===== src/rtl/centroid_div3_seq_if.sv =====
// Handshake bundle for the centroid divide-by-3 stage.
// master drives sums and out_ready; slave is the divider.
interface centroid_div3_seq_if #(
    parameter int N = 8
);
    localparam int W = N + 4;

    logic                in_valid;
    logic                in_ready;
    logic signed [W-1:0] xM;
    logic signed [W-1:0] yM;
    logic                out_valid;
    logic                out_ready;
    logic signed [N+1:0] xC;
    logic signed [N+1:0] yC;
    logic signed [2:0]   xR;
    logic signed [2:0]   yR;

    modport master (
        output in_valid, xM, yM, out_ready,
        input  in_ready, out_valid, xC, yC, xR, yR
    );

    modport slave (
        input  in_valid, xM, yM, out_ready,
        output in_ready, out_valid, xC, yC, xR, yR
    );
endinterface


===== src/rtl/centroid_div3_seq.sv =====
// Sequential signed divide-by-3 of the median sums, x/y lanes in parallel.
// Define CENTROID_ROUND_NEAREST_EN to round the quotient to nearest.
module centroid_div3_seq #(
    parameter int N = 8
) (
    input  logic clk,
    input  logic rst,
    centroid_div3_seq_if.slave bus
);
    localparam int W  = N + 4;
    localparam int CW = $clog2(W);

    localparam logic [1:0] IDLE = 2'd0;
    localparam logic [1:0] CALC = 2'd1;
    localparam logic [1:0] DONE = 2'd2;

    logic [1:0]          state;
    logic [CW-1:0]       cnt;
    logic                xs, ys;
    logic [W-1:0]        xmag, ymag;
    logic [1:0]          xrem, yrem;
    logic [N+1:1]        xq, yq;
    logic signed [N+1:0] xc, yc;
    logic signed [2:0]   xr, yr;

    logic [2:0]   xsh, ysh, xnr, ynr;
    logic         xge, yge;
    logic [N+1:0] xqf, yqf;

    // Partial remainder never exceeds 2, so two stored bits suffice.
    always_comb begin
        xsh = {xrem, xmag[W-1]};
        ysh = {yrem, ymag[W-1]};
        xge = (xsh >= 3'd3);
        yge = (ysh >= 3'd3);
        xnr = xge ? xsh - 3'd3 : xsh;
        ynr = yge ? ysh - 3'd3 : ysh;
        xqf = {xq, xge};
        yqf = {yq, yge};
`ifdef CENTROID_ROUND_NEAREST_EN
        if (xnr == 3'd2) xqf = xqf + (N+2)'(1);
        if (ynr == 3'd2) yqf = yqf + (N+2)'(1);
`endif
    end

    always_ff @(posedge clk or posedge rst) begin
        if (rst) begin
            state <= IDLE;
            cnt   <= '0;
            xs    <= 1'b0;
            ys    <= 1'b0;
            xmag  <= '0;
            ymag  <= '0;
            xrem  <= '0;
            yrem  <= '0;
            xq    <= '0;
            yq    <= '0;
            xc    <= '0;
            yc    <= '0;
            xr    <= '0;
            yr    <= '0;
        end else begin
            case (state)
                IDLE: begin
                    if (bus.in_valid) begin
                        xs    <= bus.xM[W-1];
                        ys    <= bus.yM[W-1];
                        xmag  <= bus.xM[W-1] ? -bus.xM : bus.xM;
                        ymag  <= bus.yM[W-1] ? -bus.yM : bus.yM;
                        xrem  <= '0;
                        yrem  <= '0;
                        xq    <= '0;
                        yq    <= '0;
                        cnt   <= CW'(W - 1);
                        state <= CALC;
                    end
                end
                CALC: begin
                    xmag <= xmag << 1;
                    ymag <= ymag << 1;
                    xrem <= xnr[1:0];
                    yrem <= ynr[1:0];
                    // Only the low N+2 quotient bits are kept (wrap).
                    for (int i = 1; i <= N + 1; i++) begin
                        if (cnt == CW'(i)) begin
                            xq[i] <= xge;
                            yq[i] <= yge;
                        end
                    end
                    if (cnt == '0) begin
                        xc    <= xs ? -xqf : xqf;
                        yc    <= ys ? -yqf : yqf;
                        xr    <= xs ? -xnr : xnr;
                        yr    <= ys ? -ynr : ynr;
                        state <= DONE;
                    end else begin
                        cnt <= cnt - CW'(1);
                    end
                end
                DONE: begin
                    if (bus.out_ready) state <= IDLE;
                end
                default: state <= IDLE;
            endcase
        end
    end

    assign bus.in_ready  = (state == IDLE);
    assign bus.out_valid = (state == DONE);
    assign bus.xC        = xc;
    assign bus.yC        = yc;
    assign bus.xR        = xr;
    assign bus.yR        = yr;
endmodule


===== src/flat_wrapper.sv =====
// flat-port wrapper written by rule: the top's interface ports become plain ports
module centroid_div3_seq_flat 
#(
    parameter int N = 8
)
  (clk, rst, bus_in_valid, bus_xM, bus_yM, bus_out_ready, bus_in_ready, bus_out_valid, bus_xC, bus_yC, bus_xR, bus_yR);
  centroid_div3_seq_if #(.N(N)) bus_i ();
  input  logic clk;
  input  logic rst;
  input wire logic [$bits(bus_i.in_valid)-1:0] bus_in_valid;
  input wire logic [$bits(bus_i.xM)-1:0] bus_xM;
  input wire logic [$bits(bus_i.yM)-1:0] bus_yM;
  input wire logic [$bits(bus_i.out_ready)-1:0] bus_out_ready;
  output wire logic [$bits(bus_i.in_ready)-1:0] bus_in_ready;
  output wire logic [$bits(bus_i.out_valid)-1:0] bus_out_valid;
  output wire logic [$bits(bus_i.xC)-1:0] bus_xC;
  output wire logic [$bits(bus_i.yC)-1:0] bus_yC;
  output wire logic [$bits(bus_i.xR)-1:0] bus_xR;
  output wire logic [$bits(bus_i.yR)-1:0] bus_yR;
  assign bus_i.in_valid = bus_in_valid;
  assign bus_i.xM = bus_xM;
  assign bus_i.yM = bus_yM;
  assign bus_i.out_ready = bus_out_ready;
  assign bus_in_ready = bus_i.in_ready;
  assign bus_out_valid = bus_i.out_valid;
  assign bus_xC = bus_i.xC;
  assign bus_yC = bus_i.yC;
  assign bus_xR = bus_i.xR;
  assign bus_yR = bus_i.yR;
  centroid_div3_seq #(.N(N)) u_core (.clk(clk), .rst(rst), .bus(bus_i));
endmodule

===== config.mk =====
export PLATFORM = asap7
export DESIGN_NAME = centroid_div3_seq_flat
export DESIGN_NICKNAME = d
export VERILOG_FILES = /design/src/rtl/centroid_div3_seq_if.sv /design/src/rtl/centroid_div3_seq.sv /design/src/flat_wrapper.sv
export SDC_FILE = /design/constraint.sdc
export NUM_CORES = 1
export LEC_CHECK = 0
export CAP_MARGIN = 20
export CORE_ASPECT_RATIO = 1.75
export CORE_MARGIN = 1
export CORE_UTILIZATION = 47
export CORNER = TC
export CTS_CLUSTER_SIZE = 25
export DETAILED_ROUTE_END_ITERATION = 10
export DONT_BUFFER_PORTS = 1
export MAX_ROUTING_LAYER = M5
export PLACE_DENSITY = 0.73
export SYNTH_ARGS = -nofsm -noshare
export SYNTH_HDL_FRONTEND = slang
export SYNTH_SLANG_ARGS = --single-unit
export TNS_END_PERCENT = 50

===== constraint.sdc =====
# times in ps, capacitances in fF
create_clock -name clk -period 520 [get_ports clk]
set_input_delay 130 -clock clk [delete_from_list [all_inputs] [get_ports clk]]
set_output_delay 130 -clock clk [all_outputs]
set_load 5 [all_outputs]

==> results of run 1 <==
## power groups by stage
stage          logic, mW  registers (mW)  clock network (mW)
4_1_cts            0.535           0.360               0.124
3_3_place_gp       0.529           0.363                   0
2_1_floorplan      0.547           0.327                   0
6_report           0.535           0.360               0.123
3_5_place_dp       0.534           0.365                   0
5_1_grt            0.560           0.367               0.130
## layout make-up
class | instances | share of cell area
Multi-Input combinational cell | 311 | 0.455
Sequential cell | 80 | 0.390
Tie cell | 80 | 0.0450
Tap cell | 118 | 0.0442
Inverter | 52 | 0.0298
Clock buffer | 13 | 0.0206
Timing Repair Buffer | 5 | 0.0131
Clock inverter | 3 | 0.00318
## cells by family after synthesis
kind of cell	share of synthesized area
buffers and inverters	0.0693
adder cells (fa/ha/maj)	0.00186
XOR/XNOR	0.0817
flip-flops	0.429
AND/OR/NAND/NOR	0.161
other	0.000619
AO/OA/AOI/OAI	0.257
## cells in the mapped netlist
library cell  number
NAND3x1            1
AO21x1            58
OR4x1             15
OR2x2              3
OA22x2             2
OR4x2              1
AO222x2            1
AO221x1            2
AND4x1            12
INVx1             51
MAJx2              1
DFFASRHQNx1       80
BUFx2             20
OR3x1             14
INVx3              1
AOI21x1            6
AO31x2             6
XNOR2x2           13
OAI22x1           21
OA222x2            1
NAND3x2            1
TIEHIx1            1
NAND2x1           25
BUFx3             13
AO32x1             5
OA211x2            5
AND2x2            26
NOR2x1             2
OR3x2              1
OR5x1              5
OA21x2            21
NOR3x1             1
OA31x2             5
AND3x1            12
OAI21x1           22
XOR2x2            23
## through the flow
step / power, mW / instance area, um^2 / worst slack (ps) / hold WS [ps] / utilization
floorplan: 0.874 / 74.1 / 181 / 54.8 / -
CTS: 1.02 / 77.1 / 131 / 57.2 / 0.524
global placement: 0.891 / 75.2 / 176 / 56.9 / 0.511
detailed placement: 0.899 / 75.2 / 167 / 58.1 / 0.511
global route: 1.06 / 77.8 / 116 / 52.6 / 0.529
finish: 1.02 / 77.8 / 133 / 56.1 / 0.529
## layer usage
layer / vias to the layer above / share of wire / track usage / wire length [um]
M1: 1707 / - / - / -
M2: 2523 / 0.32 / 0.147 / 397
M3: 227 / 0.55 / 0.173 / 684
M6: 0 / 0 / - / 0
M5: 0 / 0.042 / 0.0278 / 52
M4: 34 / 0.082 / 0.0229 / 101
M7: - / 0 / - / 0
## registers in the layout, indices dropped and copies added (netlist names), 2 cells and up
register,cells
u_core.bus.xR,3
u_core.yrem,2
u_core.ymag,12
u_core.state,2
u_core.yq,9
u_core.xmag,12
u_core.cnt,4
u_core.bus.xC,10
u_core.bus.yR,3
u_core.xrem,2
u_core.bus.yC,10
u_core.xq,9
## cells in the final DEF (no fill, tap or decap), drive strengths merged, types with 3 or more instances in the layout
cell,count
AO32,5
INV,55
AND2,26
OA211,5
OA21,21
OA31,5
OR5,5
AO21,58
XOR2,23
NAND2,25
DFFASRHQN,80
AND4,12
OR3,15
AO31,6
OAI22,21
OR4,16
AOI21,6
OR2,3
BUF,18
AND3,12
XNOR2,13
TIEHI,80
OAI21,22
## worst max-delay path by stage
stage / startpoint / end / slack [ps] / cells after the start
final: u_core.state[1] / bus_out_valid / 133 / 2
after CTS: u_core.state[1] / bus_out_valid / 131 / 2
after global routing: u_core.state[1] / bus_out_valid / 116 / 2
after floorplan: rst / u_core.bus.xC[0] / 181 / 1
after global placement: u_core.state[1] / u_core.xmag[9] / 176 / 4
after detailed placement: u_core.state[1] / u_core.xmag[9] / 167 / 4
==> summary.txt, run 1 <==
STA
  – Post-layout min period: between 300 and 400 ps
  – Fin. max-slew vios: 0
  – Hold Violations, Final: 0
  – RSZ-0062 raised after global routing: false
  – Setup TNS: 0 ps
  – Worst slew margin: 0.388
  – Worst-margin pin slew: 196 ps
  – Final setup viols: 0
  – F_max: 2590 MHz
  – Final period util: 0.743
  – Worst Skew: between 4 and 5 ps

Setup path
  – Crit-path max FO: 12
  – R2R Path Start: u_core.state[1]
  – RR Endpoint: u_core.xmag[9]
  – CP Class: reg2out
  – Worst path bufs/invs: 1
  – WP data arrival: around 260 ps
  – Crit path max-delay family: flip-flops
  – Crit-path max cell delay: between 100 and 150 ps
  – Crit-path cells: INVx1 -> AND2x2
  – Slowest cell on the critical path: DFFASRHQNx1
  – CP Data Required Time: between 300 and 400 ps
  – Critical path launch point type: register
  – R2r setup slk: 159 ps
  – Worst r2r path cells: 4
  – Crit path capture type: primary output

Clock network
  – Postcts setup bufs: 0
  – Max clock buf depth: 2
  – Clk Latency, worst-skew pair: 63 ps
  – Clock-pin slew on the worst setup and hold paths: roughly 25 ps
  – CTS root buf: BUFx4
  – CTS H-tree depth: 3
  – TritonCTS clock tree: done
  – TritonCTS Sinks: 80
  – Hold buffers post-CTS: 0
  – # resized after CTS: 0
  – Num CTS Buffers: 9

Power
  – Net Sw Power: approximately 430 uW
  – Sequential share of power: 0.354
  – Sw Share: 0.420
  – Comb power frac: 0.526
  – Cell Pwr Density: 13100 nW/um^2
  – Lkg Pwr: ~50 nW
  – Int Pwr: between 500 and 600 uW
  – Clk network pwr share: 0.121
  – Peak supply drop: 0.00337 V

GRT
  – Largest net degree at the start of global routing: between 80 and 90
  – Grt ovf: 0
  – Vias in the first global route: around 4200
  – Gr usage total: 0.100
  – First-pass GRT wire length: 2.01 mm

Drt
  – Post-DRT Antenna Nets: 0
  – Routed length per instance: roughly 1.9 um
  – Via count: approximately 4500
  – DR vias/cell: 6.78
  – DRT Wirelength: approximately 1.2 mm
  – DRT iter0 DRCs: 80
  – Drt pass-1 iters: 4
  – Drt drc: 0

Die
  – Row count: 59
  – Io pins: between 50 and 60
  – Core area: between 100 and 150 um^2
  – Initial core utilization: 0.480
  – Die X: 11.3 um
  – Die Ht: between 15 and 20 um
  – Die Area: roughly 200 um^2

Min path
  – Worst Hold Path EP: u_core.bus.xR[2]
  – Hold Path Origin: u_core.bus.xR[2]
  – Min-delay worst type: reg2reg
  – Hold depth: 1

Logic synthesis
  – Mapped Area: 70.7 um^2
  – Syn Inst Count: about 480
  – Post-synthesis cell type count: 36
  – Syn_area_per_cell: 0.148 um^2
  – Synth warnings: 1
  – Leading post-synthesis cells by cell area: DFFASRHQNx1, AO21x1, XOR2x2
  – Register bit total from synthesis: 80
  – Seq/Total Area, Yosys: 0.429
  – Cell accounting for the most synthesized area: DFFASRHQNx1
  – Top-area cell type share of the netlist area: 0.429

Status
  – Status: completed

Final layout
  – Final net count: around 570
  – Area Overhead vs Synth: 10.2%
  – Final Non-Filler Cells: between 600 and 700
  – FF+latch area: 30.3 um^2
  – Fill count: 771
  – Ant. Diodes: 0
  – Area of the multi-input gates: around 35 um^2
  – Share of layout cells above drive strength 1: 0.244

Placement
  – IO buf count: 0
  – Placed cell count: around 640
  – Routability cong.: 0.596
  – Final HPWL DP: roughly 940 um

Flow run
  – Max Cap Viol: 0
No activity file was read; power rests on OpenSTA's default activity.
==> run 2: changes to the inputs <==
PLACE_DENSITY = 0.76   (was 0.73)
clock period = 320 ps   (was 520 ps; I/O delays follow)
==> run 2 against run 1 <==
Net effect:
- die area stayed put
- via count is 0.56% lower
- global-route usage is 0.23 points higher
- hold slack worse by 40 ps
- sequential share of layout area is 0.22 points lower
- first-iteration DRC count is 11% lower
- clock-buffer cell count is 3 lower
- clock skew is 0.16 ps lower
- non-clock buffer count is 11 higher
- critical path type unchanged
- highest routed layer unchanged
==> summary.txt, run 2 (synthesis results as in run 1) <==
Drt
  – DR vias/cell: 6.64 (-2.2%)
  – M3 WL post-DR: 737 um (+7.7%)
  – DRT iter0 DRCs: 71 (-11%)
  – Post-DRT Antenna Nets: 0 (unchanged)
  – Routed length per instance: 1.89 um (+1.3%)
  – Via count: 4466 (-0.56%)
  – Drt drc: 0 (unchanged)
  – DRT Wirelength: 1.27 mm (+3.0%)
  – DR WL M4: 101 um (unchanged)
  – Drt pass-1 iters: 4 (unchanged)
  – Wl on M2: 382 um (-3.8%)

Power
  – Lkg Pwr: 49.9 nW (+2.1%)
  – Peak supply drop: 0.00593 V (+76%)
  – Power after layout: 1.67 mW (+64%)
  – Cell Pwr Density: 21300 nW/um^2 (+63%)

Die
  – Die X: 11.3 um (unchanged)
  – Die Ht: 18.2 um (unchanged)
  – Die Area: 205 um^2 (unchanged)
  – Core area: 147 um^2 (unchanged)
  – Row count: 59 (unchanged)
  – Io pins: 56 (unchanged)
  – Initial core utilization: 0.480 (unchanged)

Placement
  – Post-place setup slack: 48.4 ps (-118 ps)
  – IO buf count: 0 (unchanged)
  – Routability cong.: 0.602 (+1.0%)
  – Final HPWL DP: 1.01 mm (+7.3%)

Setup path
  – Worst r2r path cells: 4 (unchanged)
  – CP Data Required Time: 240 ps (-150 ps)
  – Number of cells on the critical path: 2 (unchanged)
  – WP data arrival: 223 ps (-34 ps)
  – RR Endpoint: u_core.ymag[11]
  – Crit-path cells: BUFx3 -> AND2x2
  – R2r setup slk: 49 ps (-110 ps)
  – Worst path bufs/invs: 1 (unchanged)
  – Slowest cell on the critical path: DFFASRHQNx1
  – CP Class: reg2out
  – Crit-path max FO: 7 (-5)
  – Capture point of the worst path: bus_in_ready
  – Crit path max-delay family: flip-flops
  – Crit path capture type: primary output
  – Crit-path max cell delay: 81 ps (-28 ps)
  – R2R Path Start: u_core.state[1]
  – Critical path launch point type: register
  – Critical path launch point: u_core.state[1]

GRT
  – Vias in the first global route: 4221 (+0.26%)
  – Grt ovf: 0 (unchanged)
  – Largest net degree at the start of global routing: 81 (unchanged)
  – Gr usage total: 0.102 (+0.00234)
  – First-pass GRT wire length: 2.04 mm (+1.4%)

Final layout
  – Largest registers: u_core.xmag x12, u_core.ymag x12
  – Share of layout cells above drive strength 1: 0.259 (+0.0150)
  – Area Overhead vs Synth: 10.8%
  – Fill count: 772 (+0.13%)
  – Ant. Diodes: 0 (unchanged)
  – Final net count: 578 (+1.9%)
  – Most frequent cells in the layout: DFFASRHQNx1, TIEHIx1, AO21x1

STA
  – Post-layout min period: around 300 ps
  – Worst-margin pin slew: 200 ps (+4.37 ps)
  – Final setup margin: 16.9 ps (-116 ps)
  – Final period util: 0.947
  – Setup TNS: 0 ps (unchanged)
  – Hold slack: 15.7 ps (-40.3 ps)
  – RSZ-0062 raised after global routing: false
  – Worst slew margin: 0.374 (-0.0137)
  – F_max: 3300 MHz
  – Worst Skew: 4.22 ps (-0.163 ps)
  – Fin. max-slew vios: 0 (unchanged)
  – Hold Violations, Final: 0 (unchanged)
  – Final setup viols: 0 (unchanged)

Clock network
  – Clock-pin slew on the worst setup and hold paths: 27 ps (+2 ps)
  – Clk Latency, worst-skew pair: 65 ps (about the same)
  – CTS root buf: BUFx4
  – # resized after CTS: 0 (unchanged)
  – Num CTS Buffers: 9 (unchanged)
  – Hold buffers post-CTS: 0 (unchanged)
  – Max clock buf depth: 2 (unchanged)
  – Postcts setup bufs: 0 (unchanged)
  – TritonCTS clock tree: done
  – TritonCTS Sinks: 80 (unchanged)
  – CTS H-tree depth: 3 (unchanged)

Status
  – Status: completed

Min path
  – Min-delay worst type: in2async

Flow run
  – Max Cap Viol: 0 (unchanged)
run 2: power breakdown:
part | switching, mW | internal (mW) | leakage [nW] | total, mW
clock network | 0.114 | 0.0754 | 2.17 | 0.189
logic | 0.470 | 0.445 | 34.8 | 0.915
registers | 0.131 | 0.434 | 12.9 | 0.565
run 2: worst min-delay path by stage:
stage | to | slack [ps]
2_1_floorplan | u_core.bus.xR[2] | 55
3_3_place_gp | u_core.bus.yR[2] | 57
3_5_place_dp | u_core.bus.yR[2] | 59
4_1_cts | u_core.xmag[0] | 16
5_1_grt | u_core.xmag[0] | 13
6_report | u_core.xmag[1] | 16
run 2: layout make-up:
cell class / count / area, um^2 / area share
well taps: 118 / 3.44 / 0.0439
inverters: 52 / 2.32 / 0.0296
repair buffers: 16 / 1.57 / 0.0201
multi-input cells: 311 / 35.4 / 0.452
clock buffers: 10 / 1.12 / 0.0143
flip-flops and latches: 80 / 30.3 / 0.387
tie cells: 80 / 3.50 / 0.0447
clock inverters: 6 / 0.627 / 0.00801
run 2: worst register-to-register path, stage delays in order (launching register included):
cell,delay (ps)
DFFASRHQNx1,81
NAND2x1,77
BUFx3,59
OA222x2,44
INVx1,8
run 2: per-stage QoR:
stage,cell area (um^2),utilization,std cells
3_3_place_gp,76.5,0.520,657
4_1_cts,78.3,0.532,673
3_5_place_dp,76.5,0.520,657
6_report,78.3,0.532,673
2_1_floorplan,74.1,-,556
5_1_grt,78.3,0.532,673
run 2: per-layer routing:
layer,vias up,GRT usage,part of all wire
M4,43,0.0255,0.079
M6,0,-,0
M3,202,0.184,0.58
M1,1729,-,-
M2,2492,0.141,0.30
M5,0,0.0274,0.040
M7,-,-,0
==> run 3: changes to the inputs <==
PLACE_DENSITY = 0.67   (was 0.76)
TNS_END_PERCENT = default   (was 50)
==> run 3 against run 2 <==
Net effect:
- via count is 0.65% higher
- sequential share of layout area about the same
- sequential power about the same
- core utilization about the same
- sequential cell count stayed put
- total power barely moved
==> summary.txt, run 3 (synthesis results as in run 1) <==
STA
  – F_max: 3310 MHz (+0.24%)
  – Setup TNS: 0 ps (unchanged)
  – Fin. max-slew vios: 0 (unchanged)
  – Final setup viols: 0 (unchanged)
  – Final period util: 0.945 (-0.00231)
  – Worst-margin pin slew: 150 ps (-50.3 ps)
  – RSZ-0062 raised after global routing: false
  – Worst Skew: 3.98 ps (-0.239 ps)
  – Worst slew margin: 0.532 (+0.157)
  – Hold Violations, Final: 0 (unchanged)
  – Hold slack: 19.6 ps (+3.88 ps)
  – Post-layout min period: 302 ps (-0.740 ps)
  – Final setup margin: 17.7 ps (+0.740 ps)

Final layout
  – Most frequent cells in the layout: DFFASRHQNx1, TIEHIx1, AO21x1
  – Final net count: 578 (unchanged)
  – Ant. Diodes: 0 (unchanged)
  – Area Overhead vs Synth: 10.9% (about the same)
  – FF+latch area: 30.3 um^2 (unchanged)
  – Fill count: 775 (+0.39%)
  – Share of layout cells above drive strength 1: 0.259 (unchanged)
  – Largest registers: u_core.xmag x12, u_core.ymag x12
  – Final Non-Filler Cells: 673 (unchanged)
  – Area of the multi-input gates: 35.4 um^2 (unchanged)

Clock network
  – Clk Latency, worst-skew pair: 64 ps (about the same)
  – CTS root buf: BUFx4
  – Hold buffers post-CTS: 0 (unchanged)
  – Clock-pin slew on the worst setup and hold paths: 25 ps (-2 ps)
  – TritonCTS clock tree: done
  – Num CTS Buffers: 9 (unchanged)
  – CTS H-tree depth: 3 (unchanged)
  – Max clock buf depth: 2 (unchanged)
  – TritonCTS Sinks: 80 (unchanged)
  – Postcts setup bufs: 0 (unchanged)
  – # resized after CTS: 0 (unchanged)

Power
  – Cell Pwr Density: 21300 nW/um^2 (about the same)
  – Power after layout: 1.67 mW (about the same)
  – Lkg Pwr: 49.9 nW (about the same)
  – Peak supply drop: 0.00600 V (+1.2%)

Placement
  – Placed cell count: 657 (unchanged)
  – IO buf count: 0 (unchanged)
  – Routability cong.: 0.590 (-2.0%)
  – Final HPWL DP: 985 um (-2.1%)
  – Post-place setup slack: 41.0 ps (-7.42 ps)

Setup path
  – Critical path launch point type: register
  – CP Data Required Time: 240 ps (about the same)
  – Crit path max-delay family: flip-flops
  – Worst path bufs/invs: 1 (unchanged)
  – Crit-path max FO: 6 (-1)
  – Crit-path max cell delay: 86 ps (+5 ps)
  – Worst r2r path cells: 5 (+1)
  – Slowest cell on the critical path: DFFASRHQNx1
  – Crit-path cells: BUFx3 -> AND2x2
  – Crit path capture type: primary output
  – R2R Path Start: u_core.state[0]
  – WP data arrival: 222 ps (about the same)
  – Critical path launch point: u_core.state[0]
  – Number of cells on the critical path: 2 (unchanged)
  – CP Class: reg2out

Die
  – Die Ht: 18.2 um (unchanged)
  – Row count: 59 (unchanged)
  – Die X: 11.3 um (unchanged)
  – Io pins: 56 (unchanged)
  – Initial core utilization: 0.480 (unchanged)
  – Core area: 147 um^2 (unchanged)
  – Die Area: 205 um^2 (unchanged)

GRT
  – Grt ovf: 0 (unchanged)
  – Vias in the first global route: 4331 (+2.6%)
  – Gr usage total: 0.103 (+0.000895)
  – First-pass GRT wire length: 2.06 mm (+1.1%)
  – Largest net degree at the start of global routing: 81 (unchanged)

Drt
  – Via count: 4495 (+0.65%)
  – M3 WL post-DR: 716 um (-2.8%)
  – Routed length per instance: 1.88 um (-0.47%)
  – Wl on M2: 402 um (+5.2%)
  – DR WL M4: 101 um (unchanged)
  – Post-DRT Antenna Nets: 0 (unchanged)
  – DRT iter0 DRCs: 79 (+11%)
  – Drt drc: 0 (unchanged)
  – DR vias/cell: 6.68 (+0.65%)
  – Uppermost layer routed: M5
  – DRT Wirelength: 1.27 mm (-0.47%)
  – Drt pass-1 iters: 4 (unchanged)

Flow run
  – Max Cap Viol: 0 (unchanged)

Min path
  – Hold Path Origin: bus_xM[0]
  – Hold depth: 1
  – Min-delay worst type: in2reg

Status
  – Status: completed
run 3: cell count changes in the layout (fill, tap and decap cells not counted), sizes merged:
cell  delta
BUF      +2
INV      -2
run 3: layout make-up:
type / count / share of cell area
clock buffer: 12 / 0.0188
tap: 118 / 0.0439
inverter: 52 / 0.0296
multi-input combinational: 311 / 0.452
sequential: 80 / 0.387
tie: 80 / 0.0447
clock inverter: 4 / 0.00391
timing repair buffer: 16 / 0.0201
run 3: final timing paths:
path,end,slack [ps]
setup reg to reg,u_core.ymag[11],35
min in group asynchronous,u_core.xmag[3],27
hold / removal,u_core.xmag[0],20
setup / recovery,bus_in_ready,18
hold reg to reg,u_core.bus.xR[2],56
max in group asynchronous,u_core.ymag[11],243
run 3: metrics by stage:
stage,area (um^2),util
2_1_floorplan,74.1,-
5_1_grt,78.3,0.532
3_3_place_gp,76.5,0.520
4_1_cts,78.3,0.532
6_report,78.3,0.532
3_5_place_dp,76.5,0.520
run 3: report_power, final:
part           switching (mW)  leakage (nW)  internal [mW]
registers               0.128          12.9          0.435
logic                   0.471          34.8          0.444
clock network           0.101          2.19         0.0896
run 3: layer usage:
metal	global-route usage	vias to the layer above
M5	0.0276	0
M6	-	0
M4	0.0241	41
M1	-	1729
M3	0.183	211
M2	0.147	2514
M7	-	-
